<file path="config.mk">
export PLATFORM = asap7
export DESIGN_NAME = pa3x3_tile_controller
export DESIGN_NICKNAME = d
export VERILOG_FILES = /design/src/rtl/pa3x3_tile_controller.sv
export SDC_FILE = /design/constraint.sdc
export NUM_CORES = 1
export LEC_CHECK = 0
export BUFFER_PORTS_ARGS = -buffer_cell BUFx4_ASAP7_75t_R
export CORE_ASPECT_RATIO = 0.5
export CORE_MARGIN = 1.5
export CORE_UTILIZATION = 40
export CORNER = BC
export DETAILED_ROUTE_END_ITERATION = 10
export PLACE_DENSITY_LB_ADDON = 0.12
export SYNTH_ARGS = -nofsm -noshare
export SYNTH_HDL_FRONTEND = slang
export SYNTH_SLANG_ARGS = --single-unit
</file>
<file path="constraint.sdc">
# times in ps, capacitances in fF
create_clock -name clk -period 2370 [get_ports clk]
set_clock_uncertainty 10 [all_clocks]
set_input_delay 237 -clock clk [delete_from_list [all_inputs] [get_ports clk]]
set_output_delay 237 -clock clk [all_outputs]
set_load 0.5 [all_outputs]
</file>
<file path="src/rtl/pa3x3_tile_controller.sv">
// Tile sequencer for processing_array_3x3: clears the accumulators, streams K operand
// pairs from synchronous memory, waits for done, then presents the result to a consumer.
module pa3x3_tile_controller #(
   parameter int DATA_WIDTH    = 8,
   parameter int ACC_WIDTH     = 32,
   parameter int ADDR_WIDTH    = 8,
   parameter int K_WIDTH       = 8,
   parameter int DRAIN_TIMEOUT = 16
) (
   input  logic                    clk,
   input  logic                    i_reset,
   input  logic                    i_start,
   input  logic [K_WIDTH-1:0]      i_k_len,
   input  logic [ADDR_WIDTH-1:0]   i_a_base,
   input  logic [ADDR_WIDTH-1:0]   i_b_base,
   output logic                    o_busy,
   output logic                    o_mem_rd_en,
   output logic [ADDR_WIDTH-1:0]   o_a_addr,
   output logic [ADDR_WIDTH-1:0]   o_b_addr,
   input  logic [3*DATA_WIDTH-1:0] i_a_rdata,
   input  logic [3*DATA_WIDTH-1:0] i_b_rdata,
   output logic [3*DATA_WIDTH-1:0] o_pa_a_vector,
   output logic [3*DATA_WIDTH-1:0] o_pa_b_vector,
   output logic                    o_pa_data_valid,
   output logic                    o_pa_read_enable,
   output logic                    o_pa_clear_acc,
   input  logic [9*ACC_WIDTH-1:0]  i_pa_result_matrix,
   input  logic                    i_pa_computation_done,
   input  logic                    i_pa_overflow_detected,
   output logic [9*ACC_WIDTH-1:0]  o_result_matrix,
   output logic                    o_result_valid,
   input  logic                    i_result_ready,
   output logic                    o_overflow,
   output logic                    o_timeout_err,
   output logic [2:0]              o_dbg_state
);

   localparam int DW = $clog2(DRAIN_TIMEOUT + 1);
   localparam logic [DW-1:0]      DRAIN_LAST = DW'(DRAIN_TIMEOUT - 1);
   localparam logic [K_WIDTH-1:0] K_ONE      = K_WIDTH'(1);

   localparam logic [2:0] S_IDLE    = 3'd0;
   localparam logic [2:0] S_CLEAR   = 3'd1;
   localparam logic [2:0] S_FETCH   = 3'd2;
   localparam logic [2:0] S_DRAIN   = 3'd3;
   localparam logic [2:0] S_READ    = 3'd4;
   localparam logic [2:0] S_CAPTURE = 3'd5;
   localparam logic [2:0] S_HOLD    = 3'd6;

   logic [2:0]            state;
   logic [K_WIDTH-1:0]    k_len;
   logic [K_WIDTH-1:0]    fetch_idx;
   logic [ADDR_WIDTH-1:0] a_base;
   logic [ADDR_WIDTH-1:0] b_base;
   logic [DW-1:0]         drain_cnt;
   logic                  overflow_acc;
   logic                  rd_en_d1;
   logic                  start_ok;
   logic                  ovf_window;

   assign start_ok   = (state == S_IDLE) && i_start && (i_k_len != '0);
   assign ovf_window = (state == S_CLEAR) || (state == S_FETCH) || (state == S_DRAIN) ||
                       (state == S_READ) || (state == S_CAPTURE);

   assign o_busy           = (state != S_IDLE);
   assign o_mem_rd_en      = (state == S_FETCH);
   assign o_a_addr         = o_mem_rd_en ? a_base + ADDR_WIDTH'(fetch_idx) : '0;
   assign o_b_addr         = o_mem_rd_en ? b_base + ADDR_WIDTH'(fetch_idx) : '0;
   assign o_pa_clear_acc   = (state == S_CLEAR);
   assign o_pa_read_enable = (state == S_READ);
   assign o_dbg_state      = state;

   // Result handshake: o_result_valid is high for the whole of HOLD with o_result_matrix and
   // o_overflow frozen; a transfer occurs on any cycle where valid and i_result_ready are both high.
   assign o_result_valid = (state == S_HOLD);

   always_ff @(posedge clk or posedge i_reset) begin
      if (i_reset) begin
         state           <= S_IDLE;
         k_len           <= '0;
         fetch_idx       <= '0;
         a_base          <= '0;
         b_base          <= '0;
         drain_cnt       <= '0;
         overflow_acc    <= 1'b0;
         o_result_matrix <= '0;
         o_overflow      <= 1'b0;
         o_timeout_err   <= 1'b0;
      end else begin
         case (state)
            S_IDLE: begin
               if (start_ok) begin
                  k_len         <= i_k_len;
                  a_base        <= i_a_base;
                  b_base        <= i_b_base;
                  fetch_idx     <= '0;
                  o_overflow    <= 1'b0;
                  o_timeout_err <= 1'b0;
                  state         <= S_CLEAR;
               end
            end
            S_CLEAR: state <= S_FETCH;
            S_FETCH: begin
               fetch_idx <= fetch_idx + K_ONE;
               if (fetch_idx == k_len - K_ONE) begin
                  drain_cnt <= '0;
                  state     <= S_DRAIN;
               end
            end
            S_DRAIN: begin
               // Completion is judged on done alone; valids still in flight are the array's concern.
               if (i_pa_computation_done) begin
                  state <= S_READ;
               end else if (drain_cnt == DRAIN_LAST) begin
                  o_timeout_err <= 1'b1;
                  state         <= S_IDLE;
               end else begin
                  drain_cnt <= drain_cnt + 1'b1;
               end
            end
            S_READ: state <= S_CAPTURE;
            S_CAPTURE: begin
               o_result_matrix <= i_pa_result_matrix;
               o_overflow      <= overflow_acc | i_pa_overflow_detected;
               state           <= S_HOLD;
            end
            S_HOLD: begin
               if (i_result_ready) state <= S_IDLE;
            end
            default: state <= S_IDLE;
         endcase

         if (start_ok) overflow_acc <= 1'b0;
         else if (ovf_window) overflow_acc <= overflow_acc | i_pa_overflow_detected;
      end
   end

   // Memory data lands one cycle after the strobe, so the array sees valid two cycles after it.
   always_ff @(posedge clk or posedge i_reset) begin
      if (i_reset) begin
         rd_en_d1        <= 1'b0;
         o_pa_data_valid <= 1'b0;
         o_pa_a_vector   <= '0;
         o_pa_b_vector   <= '0;
      end else begin
         rd_en_d1        <= o_mem_rd_en;
         o_pa_data_valid <= rd_en_d1;
         o_pa_a_vector   <= rd_en_d1 ? i_a_rdata : '0;
         o_pa_b_vector   <= rd_en_d1 ? i_b_rdata : '0;
      end
   end

endmodule

</file>
==> results.sh, run 1 <==
export IMPL_synthMostInstantiatedCell="DFFASRHQNx1_ASAP7_75t_R"
export IMPL_max_clock_path_buffers=3
export IMPL_violations="slew limit"
export IMPL_drtAntennaViolNets=0
export IMPL_final_total_power_mw=1.22
export IMPL_cts_root_buffer_cell="BUFx8_ASAP7_75t_R"
export IMPL_critPathRequiredTime_ps=2123
export IMPL_yosys_warnings=1
export IMPL_clk_pin_slew_worst_paths_ps=17
export IMPL_synth_ff_latch_count=381
export IMPL_fp_dieArea_um2=796
export IMPL_crit_fanout=9
export IMPL_power_static_leakage_nw=193
export IMPL_synth_async_sr_flop_share_pct=100
export IMPL_cts_repair_resized=0
export IMPL_synth_area_top_cells="DFFASRHQNx1_ASAP7_75t_R, OA21x2_ASAP7_75t_R, OR2x2_ASAP7_75t_R"
export IMPL_dieHeight_um=20.7
export IMPL_route_m4_wl_um=562
export IMPL_slew_at_the_pin_closest_to_its_max_slew_limit_ps=323
export IMPL_start_util_pct=40.4
export IMPL_area_growth_syn_to_layout_pct=39.2
export IMPL_timing_worst_setup_path_type="reg -> out"
export IMPL_routedWlPerCell_um=2.60
export IMPL_synth_cell_types=42
export IMPL_clock_power_share_pct=13.8
export IMPL_clock_latency_ps=70
export IMPL_detail_route_first_pass_iterations=4
export IMPL_row_count=65
export IMPL_worst_ir_drop_vdd_v=0.000878
export IMPL_report_final_hold_viol_count=0
export IMPL_holdBufCountCts=0
export IMPL_yosys_area_top_type_share_pct=57.6
export IMPL_power_frac_seq_pct=37.2
export IMPL_cts_htree_levels=1
export IMPL_number_of_slew_limit_violations_in_the_final_report=10
export IMPL_netlist_instances=1678
export IMPL_dpl_hpwl_um=5830
export IMPL_power_per_cell_area_nw_per_um2=3480
export IMPL_net_switching_component_of_the_power_mw=0.350
export IMPL_core_area_um2=621
export IMPL_comb_power_share_pct=49.0
export IMPL_num_vias=18800
export IMPL_io_pin_count=729
export IMPL_numPortBuffers=728
export IMPL_tritoncts_num_sinks=381
export IMPL_pin_count_of_the_biggest_net_entering_global_routing=148
export IMPL_final_min_clock_period_ps=586
export IMPL_cellInternalPower_mw=0.867
export IMPL_power_switching_fraction_pct=28.8
export IMPL_report_final_setup_viol=0
export IMPL_per_instance_average_area_after_synthesis_um2=0.150
export IMPL_cts_inserted_buffers=19
export IMPL_groute_usage_overall_pct=11.1
export IMPL_grt_pass1_vias=17700
export IMPL_commonest_cells_in_the_netlist="DFFASRHQNx1_ASAP7_75t_R, INVx1_ASAP7_75t_R, OA21x2_ASAP7_75t_R, OR2x2_ASAP7_75t_R, BUFx2_ASAP7_75t_R"
export IMPL_post_route_period_util_pct=24.7
export IMPL_overflow=0
export IMPL_rsz0062_at_grt="false"
export IMPL_cts_setup_buffers=0
export IMPL_m3RoutedLength_um=3510
export IMPL_synth_top_area_cell="DFFASRHQNx1_ASAP7_75t_R"
export IMPL_post_route_cell_area_um2=349
export IMPL_placed_area_um2=341
export IMPL_final_setup_tns_ps=0
export IMPL_finalNetCount=3099
export IMPL_post_route_cells_drive_above_1_share_pct=55.5
export IMPL_syn_cell_area_um2=251
export IMPL_synth_ff_type="DFFASRHQNx1_ASAP7_75t_R"
export IMPL_dr_first_iter_drc_count=309
export IMPL_fmax_mhz=1710
export IMPL_hold_path_class="reg -> reg"
export IMPL_dieWidth_um=38.4
export IMPL_cap_viol_max_count=0
export IMPL_arrival_ps=339
export IMPL_grt_first_pass_wirelength_um=10800
export IMPL_gp_routability_congestion=0.594
export IMPL_m2Wirelength_um=2200
export IMPL_finalHoldWorstSlack_ps=38.9
export IMPL_n_antenna_cell=0
export IMPL_tritoncts="done"
export IMPL_slew_headroom_pct=-0.882
export IMPL_crit_path_start_kind="flip-flop"
export IMPL_avgViaCountPerCell=6.49
export IMPL_routed_wl_um=7540
export IMPL_outcome="finished with violations"
export IMPL_timing_critical_path_to_type="primary output"
export IMPL_ys_seq_area_share_pct=57.6
export IMPL_route_detailed_drc=0
metrics by stage:
stage | instances | utilization, % | setup slack [ps]
final | 2904 | 56.3 | 1784
after global routing | 2904 | 56.3 | 1769
after CTS | 2904 | 56.3 | 1778
after detailed placement | 2872 | 54.9 | 1857
after global placement | 2872 | 54.9 | 1858
after floorplan | 2058 | - | 1392
flip-flops by register name (all words and copies together) (netlist names):
signal           flops
o_result_matrix    288
o_pa_a_vector       24
o_pa_b_vector       24
a_base               8
b_base               8
fetch_idx            8
k_len                8
drain_cnt            5
o_dbg_state          3
o_overflow           1
o_pa_data_valid      1
o_timeout_err        1
overflow_acc         1
rd_en_d1             1
cell families after synthesis:
| logic type | synth area share [%] |
|---|---|
| compound gates | 15.0 |
| xor+xnor | 2.39 |
| fa+ha+maj | 0.819 |
| buf+inv | 9.08 |
| flops | 57.6 |
| other cells | 0.0174 |
| simple gates | 15.1 |
cell type report:
| class | count | area (um2) |
|---|---|---|
| fill | 3455 | 272 |
| sequential | 381 | 144 |
| multi-input combinational | 844 | 83.8 |
| timing repair buffer | 736 | 75.2 |
| tie | 381 | 16.7 |
| inverter | 367 | 16.2 |
| clock buffer | 23 | 6.31 |
| tap | 163 | 4.75 |
| clock inverter | 9 | 1.82 |
routing by layer:
| metal | GRT usage (%) | vias up | part of all wire, % |
|---|---|---|---|
| M7 | 0 | - | 0 |
| M6 | 0 | 8 | 0 |
| M5 | 9.69 | 10 | 17 |
| M4 | 3.58 | 759 | 7.5 |
| M3 | 22.4 | 1211 | 47 |
| M2 | 19.2 | 10100 | 29 |
| M1 | - | 6733 | - |
power groups by stage:
stage / sequential [mW] / combinational, mW / clock (mW)
final: 0.453 / 0.596 / 0.168
after global routing: 0.458 / 0.623 / 0.176
after CTS: 0.453 / 0.602 / 0.170
after detailed placement: 0.460 / 0.599 / 0
after global placement: 0.459 / 0.597 / 0
after floorplan: 0.461 / 0.339 / 0
worst paths after layout:
check,start,end,slack (ps),depth (start not counted)
setup reg to reg,o_dbg_state[1],o_result_matrix[56],2001,5
min in group asynchronous,i_reset,o_result_matrix[286],180,2
hold reg to reg,o_result_matrix[212],o_result_matrix[212],39,2
hold / removal,o_result_matrix[212],o_result_matrix[212],39,2
max in group asynchronous,i_reset,o_result_matrix[48],1969,3
setup / recovery,fetch_idx[0],o_b_addr[6],1784,10
worst max-delay path, stage by stage (launching register included):
cell,delay [ps]
DFFASRHQNx1_ASAP7_75t_R,69
OR2x2_ASAP7_75t_R,30
INVx1_ASAP7_75t_R,10
FAx1_ASAP7_75t_R,20
MAJx2_ASAP7_75t_R,25
MAJx2_ASAP7_75t_R,22
MAJx2_ASAP7_75t_R,21
MAJx2_ASAP7_75t_R,20
XNOR2x2_ASAP7_75t_R,21
AND2x2_ASAP7_75t_R,14
BUFx4_ASAP7_75t_R,17
layout by cell type, fill, tap and decap left out, drive strengths merged, types with 2 or more instances in the layout:
| cell type | netlist | layout |
|---|---|---|
| AND2 | 73 | 73 |
| AND3 | 15 | 15 |
| AND4 | 3 | 3 |
| AO21 | 24 | 24 |
| AOI21 | 5 | 5 |
| AOI211 | 2 | 2 |
| BUF | 85 | 759 |
| CKINVDC | 0 | 4 |
| DFFASRHQN | 381 | 381 |
| FA | 3 | 3 |
| INV | 367 | 372 |
| MAJ | 11 | 11 |
| NAND2 | 22 | 22 |
| NOR2 | 8 | 8 |
| OA21 | 316 | 316 |
| OA211 | 7 | 7 |
| OA22 | 4 | 4 |
| OAI21 | 2 | 2 |
| OR2 | 294 | 294 |
| OR3 | 9 | 9 |
| OR4 | 3 | 3 |
| TIEHI | 1 | 381 |
| XNOR2 | 23 | 23 |
| XOR2 | 14 | 14 |
No activity file was read; power rests on OpenSTA's default activity.
==> run 2: changes to the inputs <==
Clock period 2370 ps to 600 ps, I/O delays scaled along.
==> run 2 against run 1 <==
Against the previous run: the flow now finishes without violations; critical path depth unchanged; first-iteration DRC count grew 2.3%; non-clock buffer count grew 81; via count is 1.9% higher; worst hold slack lost 33 ps; clock power increased to 3.9 times the previous value.
==> results.sh, run 2 (same netlist as run 1, synthesis figures left out) <==
export IMPL_io_pin_count=729
export IMPL_routedWlPerCell_um=2.54
export IMPL_largest_register_ffs=288
export IMPL_largest_registers="o_result_matrix (288), o_pa_a_vector (24), o_pa_b_vector (24)"
export IMPL_dpl_hpwl_um=5830
export IMPL_num_vias=19200
export IMPL_rsz0062_at_grt="false"
export IMPL_drtAntennaViolNets=0
export IMPL_detail_route_first_pass_iterations=3
export IMPL_cellInternalPower_mw=3.44
export IMPL_grt_pass1_vias=17800
export IMPL_gp_routability_congestion=0.601
export IMPL_tritoncts_num_sinks=381
export IMPL_timing_critical_path_slowest_cell_delay_ps=69
export IMPL_crit_fanout=9
export IMPL_area_growth_syn_to_layout_pct=41.5
export IMPL_report_final_setup_viol=0
export IMPL_holdCritStartpoint="i_pa_result_matrix[265]"
export IMPL_route_detailed_drc=0
export IMPL_timing_worst_setup_path_type="reg -> out"
export IMPL_pin_count_of_the_biggest_net_entering_global_routing=142
export IMPL_post_route_period_util_pct=67.8
export IMPL_numPortBuffers=728
export IMPL_hold_path_class="in -> reg"
export IMPL_worst_ir_drop_vdd_v=0.00374
export IMPL_report_final_hold_viol_count=0
export IMPL_dieWidth_um=38.4
export IMPL_fmax_mhz=2460
export IMPL_grt_m4_usage_pct=3.34
export IMPL_power_frac_seq_pct=37.1
export IMPL_m3RoutedLength_um=3450
export IMPL_groute_layer_m3_usage_pct=21.9
export IMPL_power_static_leakage_nw=198
export IMPL_dieHeight_um=20.7
export IMPL_final_setup_tns_ps=0
export IMPL_core_area_um2=621
export IMPL_timing_critical_path_to_type="primary output"
export IMPL_clk_pin_slew_worst_paths_ps=20
export IMPL_route_m4_wl_um=611
export IMPL_clock_latency_ps=69
export IMPL_postLayoutSetupSlackWorst_ps=193
export IMPL_routed_wl_um=7580
export IMPL_critPathSlowestCell="DFFASRHQNx1_ASAP7_75t_R"
export IMPL_timing_rr_start="o_dbg_state[1]"
export IMPL_max_flop_register="o_result_matrix"
export IMPL_final_cell_mix="BUFx4_ASAP7_75t_R, DFFASRHQNx1_ASAP7_75t_R, TIEHIx1_ASAP7_75t_R"
export IMPL_cts_repair_resized=0
export IMPL_cap_viol_max_count=0
export IMPL_arrival_ps=337
export IMPL_start_util_pct=40.4
export IMPL_dr_first_iter_drc_count=316
export IMPL_groute_usage_overall_pct=11.1
export IMPL_finalNetCount=3180
export IMPL_fp_dieArea_um2=796
export IMPL_groute_layer_m2_usage_pct=19.9
export IMPL_place_ws_ps=264
export IMPL_critical_path_cell_chain="OR2x2 > INVx1 > FAx1 > MAJx2 > MAJx2 > MAJx2 > MAJx2 > XNOR2x2 > AND2x2 > BUFx4"
export IMPL_path_common_cell="MAJx2_ASAP7_75t_R"
export IMPL_net_switching_component_of_the_power_mw=1.37
export IMPL_critPathRequiredTime_ps=530
export IMPL_grt_first_pass_wirelength_um=10800
export IMPL_crit_path_start_kind="flip-flop"
export IMPL_comb_power_share_pct=49.1
export IMPL_post_route_cells_drive_above_1_share_pct=56.8
export IMPL_overflow=0
export IMPL_busiest_layer="M3"
export IMPL_n_antenna_cell=0
export IMPL_number_of_slew_limit_violations_in_the_final_report=0
export IMPL_cts_root_buffer_cell="BUFx8_ASAP7_75t_R"
export IMPL_mostFrequentLayoutCell="BUFx4_ASAP7_75t_R"
export IMPL_max_clock_path_buffers=3
export IMPL_m2Wirelength_um=2240
export IMPL_power_switching_fraction_pct=28.5
export IMPL_clock_power_share_pct=13.7
export IMPL_outcome="complete, no violations"
export IMPL_slew_headroom_pct=11.8
export IMPL_tritoncts="done"
export IMPL_power_per_cell_area_nw_per_um2=13600
export IMPL_row_count=65
export IMPL_r2r_slack_ps=260
export IMPL_finalHoldWorstSlack_ps=5.93
export IMPL_cts_inserted_buffers=19
export IMPL_final_min_clock_period_ps=407
export IMPL_avgViaCountPerCell=6.43
export IMPL_slew_at_the_pin_closest_to_its_max_slew_limit_ps=282
export IMPL_cts_htree_levels=1
export IMPL_worstSetupStartpoint="fetch_idx[0]"
run 2: power by group through the flow:
stage	Combinational [mW]	Sequential [mW]	Clock [mW]
after floorplan	1.34	1.80	0
after global placement	2.35	1.81	0
after detailed placement	2.36	1.82	0
after CTS	2.38	1.79	0.671
after global routing	2.47	1.80	0.696
final	2.36	1.79	0.661
run 2: layout make-up:
type                    count  area (um2)
tie cells                 381        16.7
well taps                 163        4.75
flip-flops and latches    381         144
multi-input cells         844        83.8
clock buffers              27        6.87
repair buffers            817        81.7
clock inverters             5       0.481
inverters                 367        16.2
fillers                  3415         266
run 2: worst paths after layout:
check                                  endpoint  depth (start not counted)
max                                 o_b_addr[6]                         10
max in group asynchronous     o_pa_b_vector[11]                          5
min reg2reg                        overflow_acc                          2
min in group asynchronous  o_result_matrix[110]                          3
max reg2reg                o_result_matrix[269]                          6
min                        o_result_matrix[265]                          3
run 2: layer usage:
metal | part of all wire [%] | up-vias
M7 | 0 | -
M6 | 0 | 2
M5 | 17 | 4
M4 | 8.1 | 766
M3 | 46 | 1279
M2 | 30 | 10300
M1 | - | 6895
run 2: repair_timing:
action,in CTS,in global routing
hold buffers,73,1
setup buffers,0,0
hold endpoints to repair,73,3
run 2: worst max-delay path, delay by kind of cell, from the launching register on:
kind | cells | cell delay, ps
adders and majority gates | 5 | 108
DFF | 1 | 69
and+or+nand+nor | 2 | 43
buffers and inverters | 2 | 26
xor gates and xnor gates | 1 | 21
run 2: metrics by stage:
| step | utilization [%] | instance area (um2) | power, mW | cells |
|---|---|---|---|---|
| global route | 57.2 | 355 | 4.97 | 2985 |
| finish | 57.2 | 355 | 4.81 | 2985 |
| global placement | 55.0 | 342 | 4.16 | 2877 |
| floorplan | - | 268 | 3.14 | 2058 |
| detailed placement | 55.0 | 342 | 4.17 | 2877 |
| CTS | 57.1 | 354 | 4.84 | 2982 |
==> run 3: changes to the inputs <==
Clock period 600 ps to 400 ps, I/O delays scaled along.
==> run 3 against run 2 <==
Against the previous run: combinational power rose by 62%; critical path type unchanged; largest power group unchanged; register-to-register slack got worse by 160 ps; clock power rose by 51%; critical endpoint unchanged.
==> results.sh, run 3 (same netlist as run 1, synthesis figures left out) <==
export IMPL_numPortBuffers=728
export IMPL_report_final_setup_viol=0
export IMPL_number_of_slew_limit_violations_in_the_final_report=0
export IMPL_outcome="complete, no violations"
export IMPL_cts_repair_resized=0
export IMPL_dpl_hpwl_um=5980
export IMPL_power_static_leakage_nw=232
export IMPL_cp_buffers_inverters=2
export IMPL_report_final_hold_viol_count=0
export IMPL_dieHeight_um=20.7
export IMPL_detail_route_first_pass_iterations=4
export IMPL_final_total_power_mw=7.49
export IMPL_critPathTopFamily="adder cells"
export IMPL_critPathRequiredTime_ps=350
export IMPL_post_route_cells_drive_above_1_share_pct=65.7
export IMPL_final_setup_tns_ps=0
export IMPL_timing_critical_path_to_type="primary output"
export IMPL_overflow=0
export IMPL_clock_latency_ps=72
export IMPL_crit_fanout=7
export IMPL_cts_htree_levels=1
export IMPL_mostFrequentLayoutCell="BUFx2_ASAP7_75t_R"
export IMPL_groute_usage_overall_pct=11.9
export IMPL_largest_register_ffs=288
export IMPL_clk_pin_slew_worst_paths_ps=16
export IMPL_slew_at_the_pin_closest_to_its_max_slew_limit_ps=219
export IMPL_area_growth_syn_to_layout_pct=63.0
export IMPL_postLayoutSetupSlackWorst_ps=24.8
export IMPL_routedWlPerCell_um=2.23
export IMPL_avgViaCountPerCell=6.13
export IMPL_gp_routability_congestion=0.602
export IMPL_dieWidth_um=38.4
export IMPL_fmax_mhz=2660
export IMPL_num_vias=22800
export IMPL_final_min_clock_period_ps=375
export IMPL_rsz0062_at_grt="false"
export IMPL_final_core_utilization_pct=65.9
export IMPL_timing_critical_path_slowest_cell_delay_ps=72
export IMPL_post_route_period_util_pct=93.8
export IMPL_dr_first_iter_drc_count=465
export IMPL_slew_headroom_pct=31.5
export IMPL_critPathSlowestCell="DFFASRHQNx1_ASAP7_75t_R"
export IMPL_placed_area_um2=343
export IMPL_fillCellCount=3257
export IMPL_placed_instances=2888
export IMPL_cap_viol_max_count=0
export IMPL_filler_free_cell_count_of_the_finished_design=3719
export IMPL_start_util_pct=40.4
export IMPL_largest_registers="o_result_matrix (288), o_pa_a_vector (24), o_pa_b_vector (24)"
export IMPL_cts_root_buffer_cell="BUFx8_ASAP7_75t_R"
export IMPL_max_flop_register="o_result_matrix"
export IMPL_crit_path_start_kind="flip-flop"
export IMPL_path_common_cell="MAJx2_ASAP7_75t_R"
export IMPL_drtAntennaViolNets=0
export IMPL_grt_pass1_vias=20700
export IMPL_place_ws_ps=84.9
export IMPL_arrival_ps=325
export IMPL_cts_inserted_buffers=19
export IMPL_pin_count_of_the_biggest_net_entering_global_routing=119
export IMPL_max_clock_path_buffers=3
export IMPL_core_area_um2=621
export IMPL_timing_worst_setup_path_type="reg -> out"
export IMPL_finalHoldWorstSlack_ps=5.20
export IMPL_post_route_cell_area_um2=409
export IMPL_routed_wl_um=8280
export IMPL_critical_path_cell_chain="INVx2 > FAx1 > MAJx2 > MAJx2 > MAJx2 > MAJx2 > XNOR2x2 > AND2x2 > BUFx4"
export IMPL_io_pin_count=729
export IMPL_power_per_cell_area_nw_per_um2=18300
export IMPL_finalNetCount=3913
export IMPL_final_cell_mix="BUFx2_ASAP7_75t_R, BUFx4_ASAP7_75t_R, DFFASRHQNx1_ASAP7_75t_R, TIEHIx1_ASAP7_75t_R, INVx1_ASAP7_75t_R"
export IMPL_worst_ir_drop_vdd_v=0.00575
export IMPL_hold_path_class="in -> reg"
export IMPL_fp_dieArea_um2=796
export IMPL_tritoncts="done"
export IMPL_row_count=65
export IMPL_n_antenna_cell=0
export IMPL_tritoncts_num_sinks=381
export IMPL_route_detailed_drc=0
export IMPL_grt_first_pass_wirelength_um=11900
==> run 3: report_power, final <==
part | leakage (nW) | total, mW | internal, mW | switching [mW]
clock | 7.19 | 1.00 | 0.489 | 0.513
combinational | 179 | 3.82 | 2.44 | 1.38
sequential | 45.2 | 2.67 | 2.40 | 0.270
total | 232 | 7.49 | 5.33 | 2.16
==> run 3: tightest hold or removal path, stage by stage <==
cell                delay, ps
BUFx2_ASAP7_75t_R          11
BUFx4_ASAP7_75t_R          18
OR2x2_ASAP7_75t_R          16
OA21x2_ASAP7_75t_R         11
==> run 3: cell type report <==
type | instances | area (um2) | share of cell area [%]
Clock buffer | 27 | 6.87 | 1.68
Tie cell | 381 | 16.7 | 4.08
Tap cell | 163 | 4.75 | 1.16
Clock inverter | 6 | 0.802 | 0.196
Inverter | 367 | 16.3 | 3.98
Timing Repair Buffer | 1550 | 135 | 33.1
Multi-Input combinational cell | 844 | 83.8 | 20.5
Sequential cell | 381 | 144 | 35.3
==> run 3: repair_timing <==
| action | 4_1_cts | 5_1_grt |
|---|---|---|
| hold endpoints to repair | 464 | 126 |
| endpoints found under the setup margin | 0 | 1 |
| setup buffers | 0 | 4 |
| hold buffers | 586 | 208 |
==> run 3: worst paths after layout <==
check,from,to,slack [ps],depth (start not counted)
max in group asynchronous,i_reset,o_pa_a_vector[17],214,6
worst min register to register,overflow_acc,overflow_acc,38,2
min in group asynchronous,i_reset,o_result_matrix[225],15,5
worst max-delay path,fetch_idx[1],o_b_addr[6],25,9
worst max register to register,o_dbg_state[1],o_result_matrix[190],100,5
worst min-delay path,i_pa_result_matrix[20],o_result_matrix[20],5,4
==> run 3: metal layers <==
metal | global-route usage, % | vias to the layer above | wire, um
M7 | 0 | - | 0
M6 | 0 | 0 | 0
M5 | 7.79 | 0 | 883
M4 | 3.51 | 712 | 650
M3 | 26.1 | 1492 | 4350
M2 | 21.1 | 12200 | 2400
M1 | - | 8363 | -
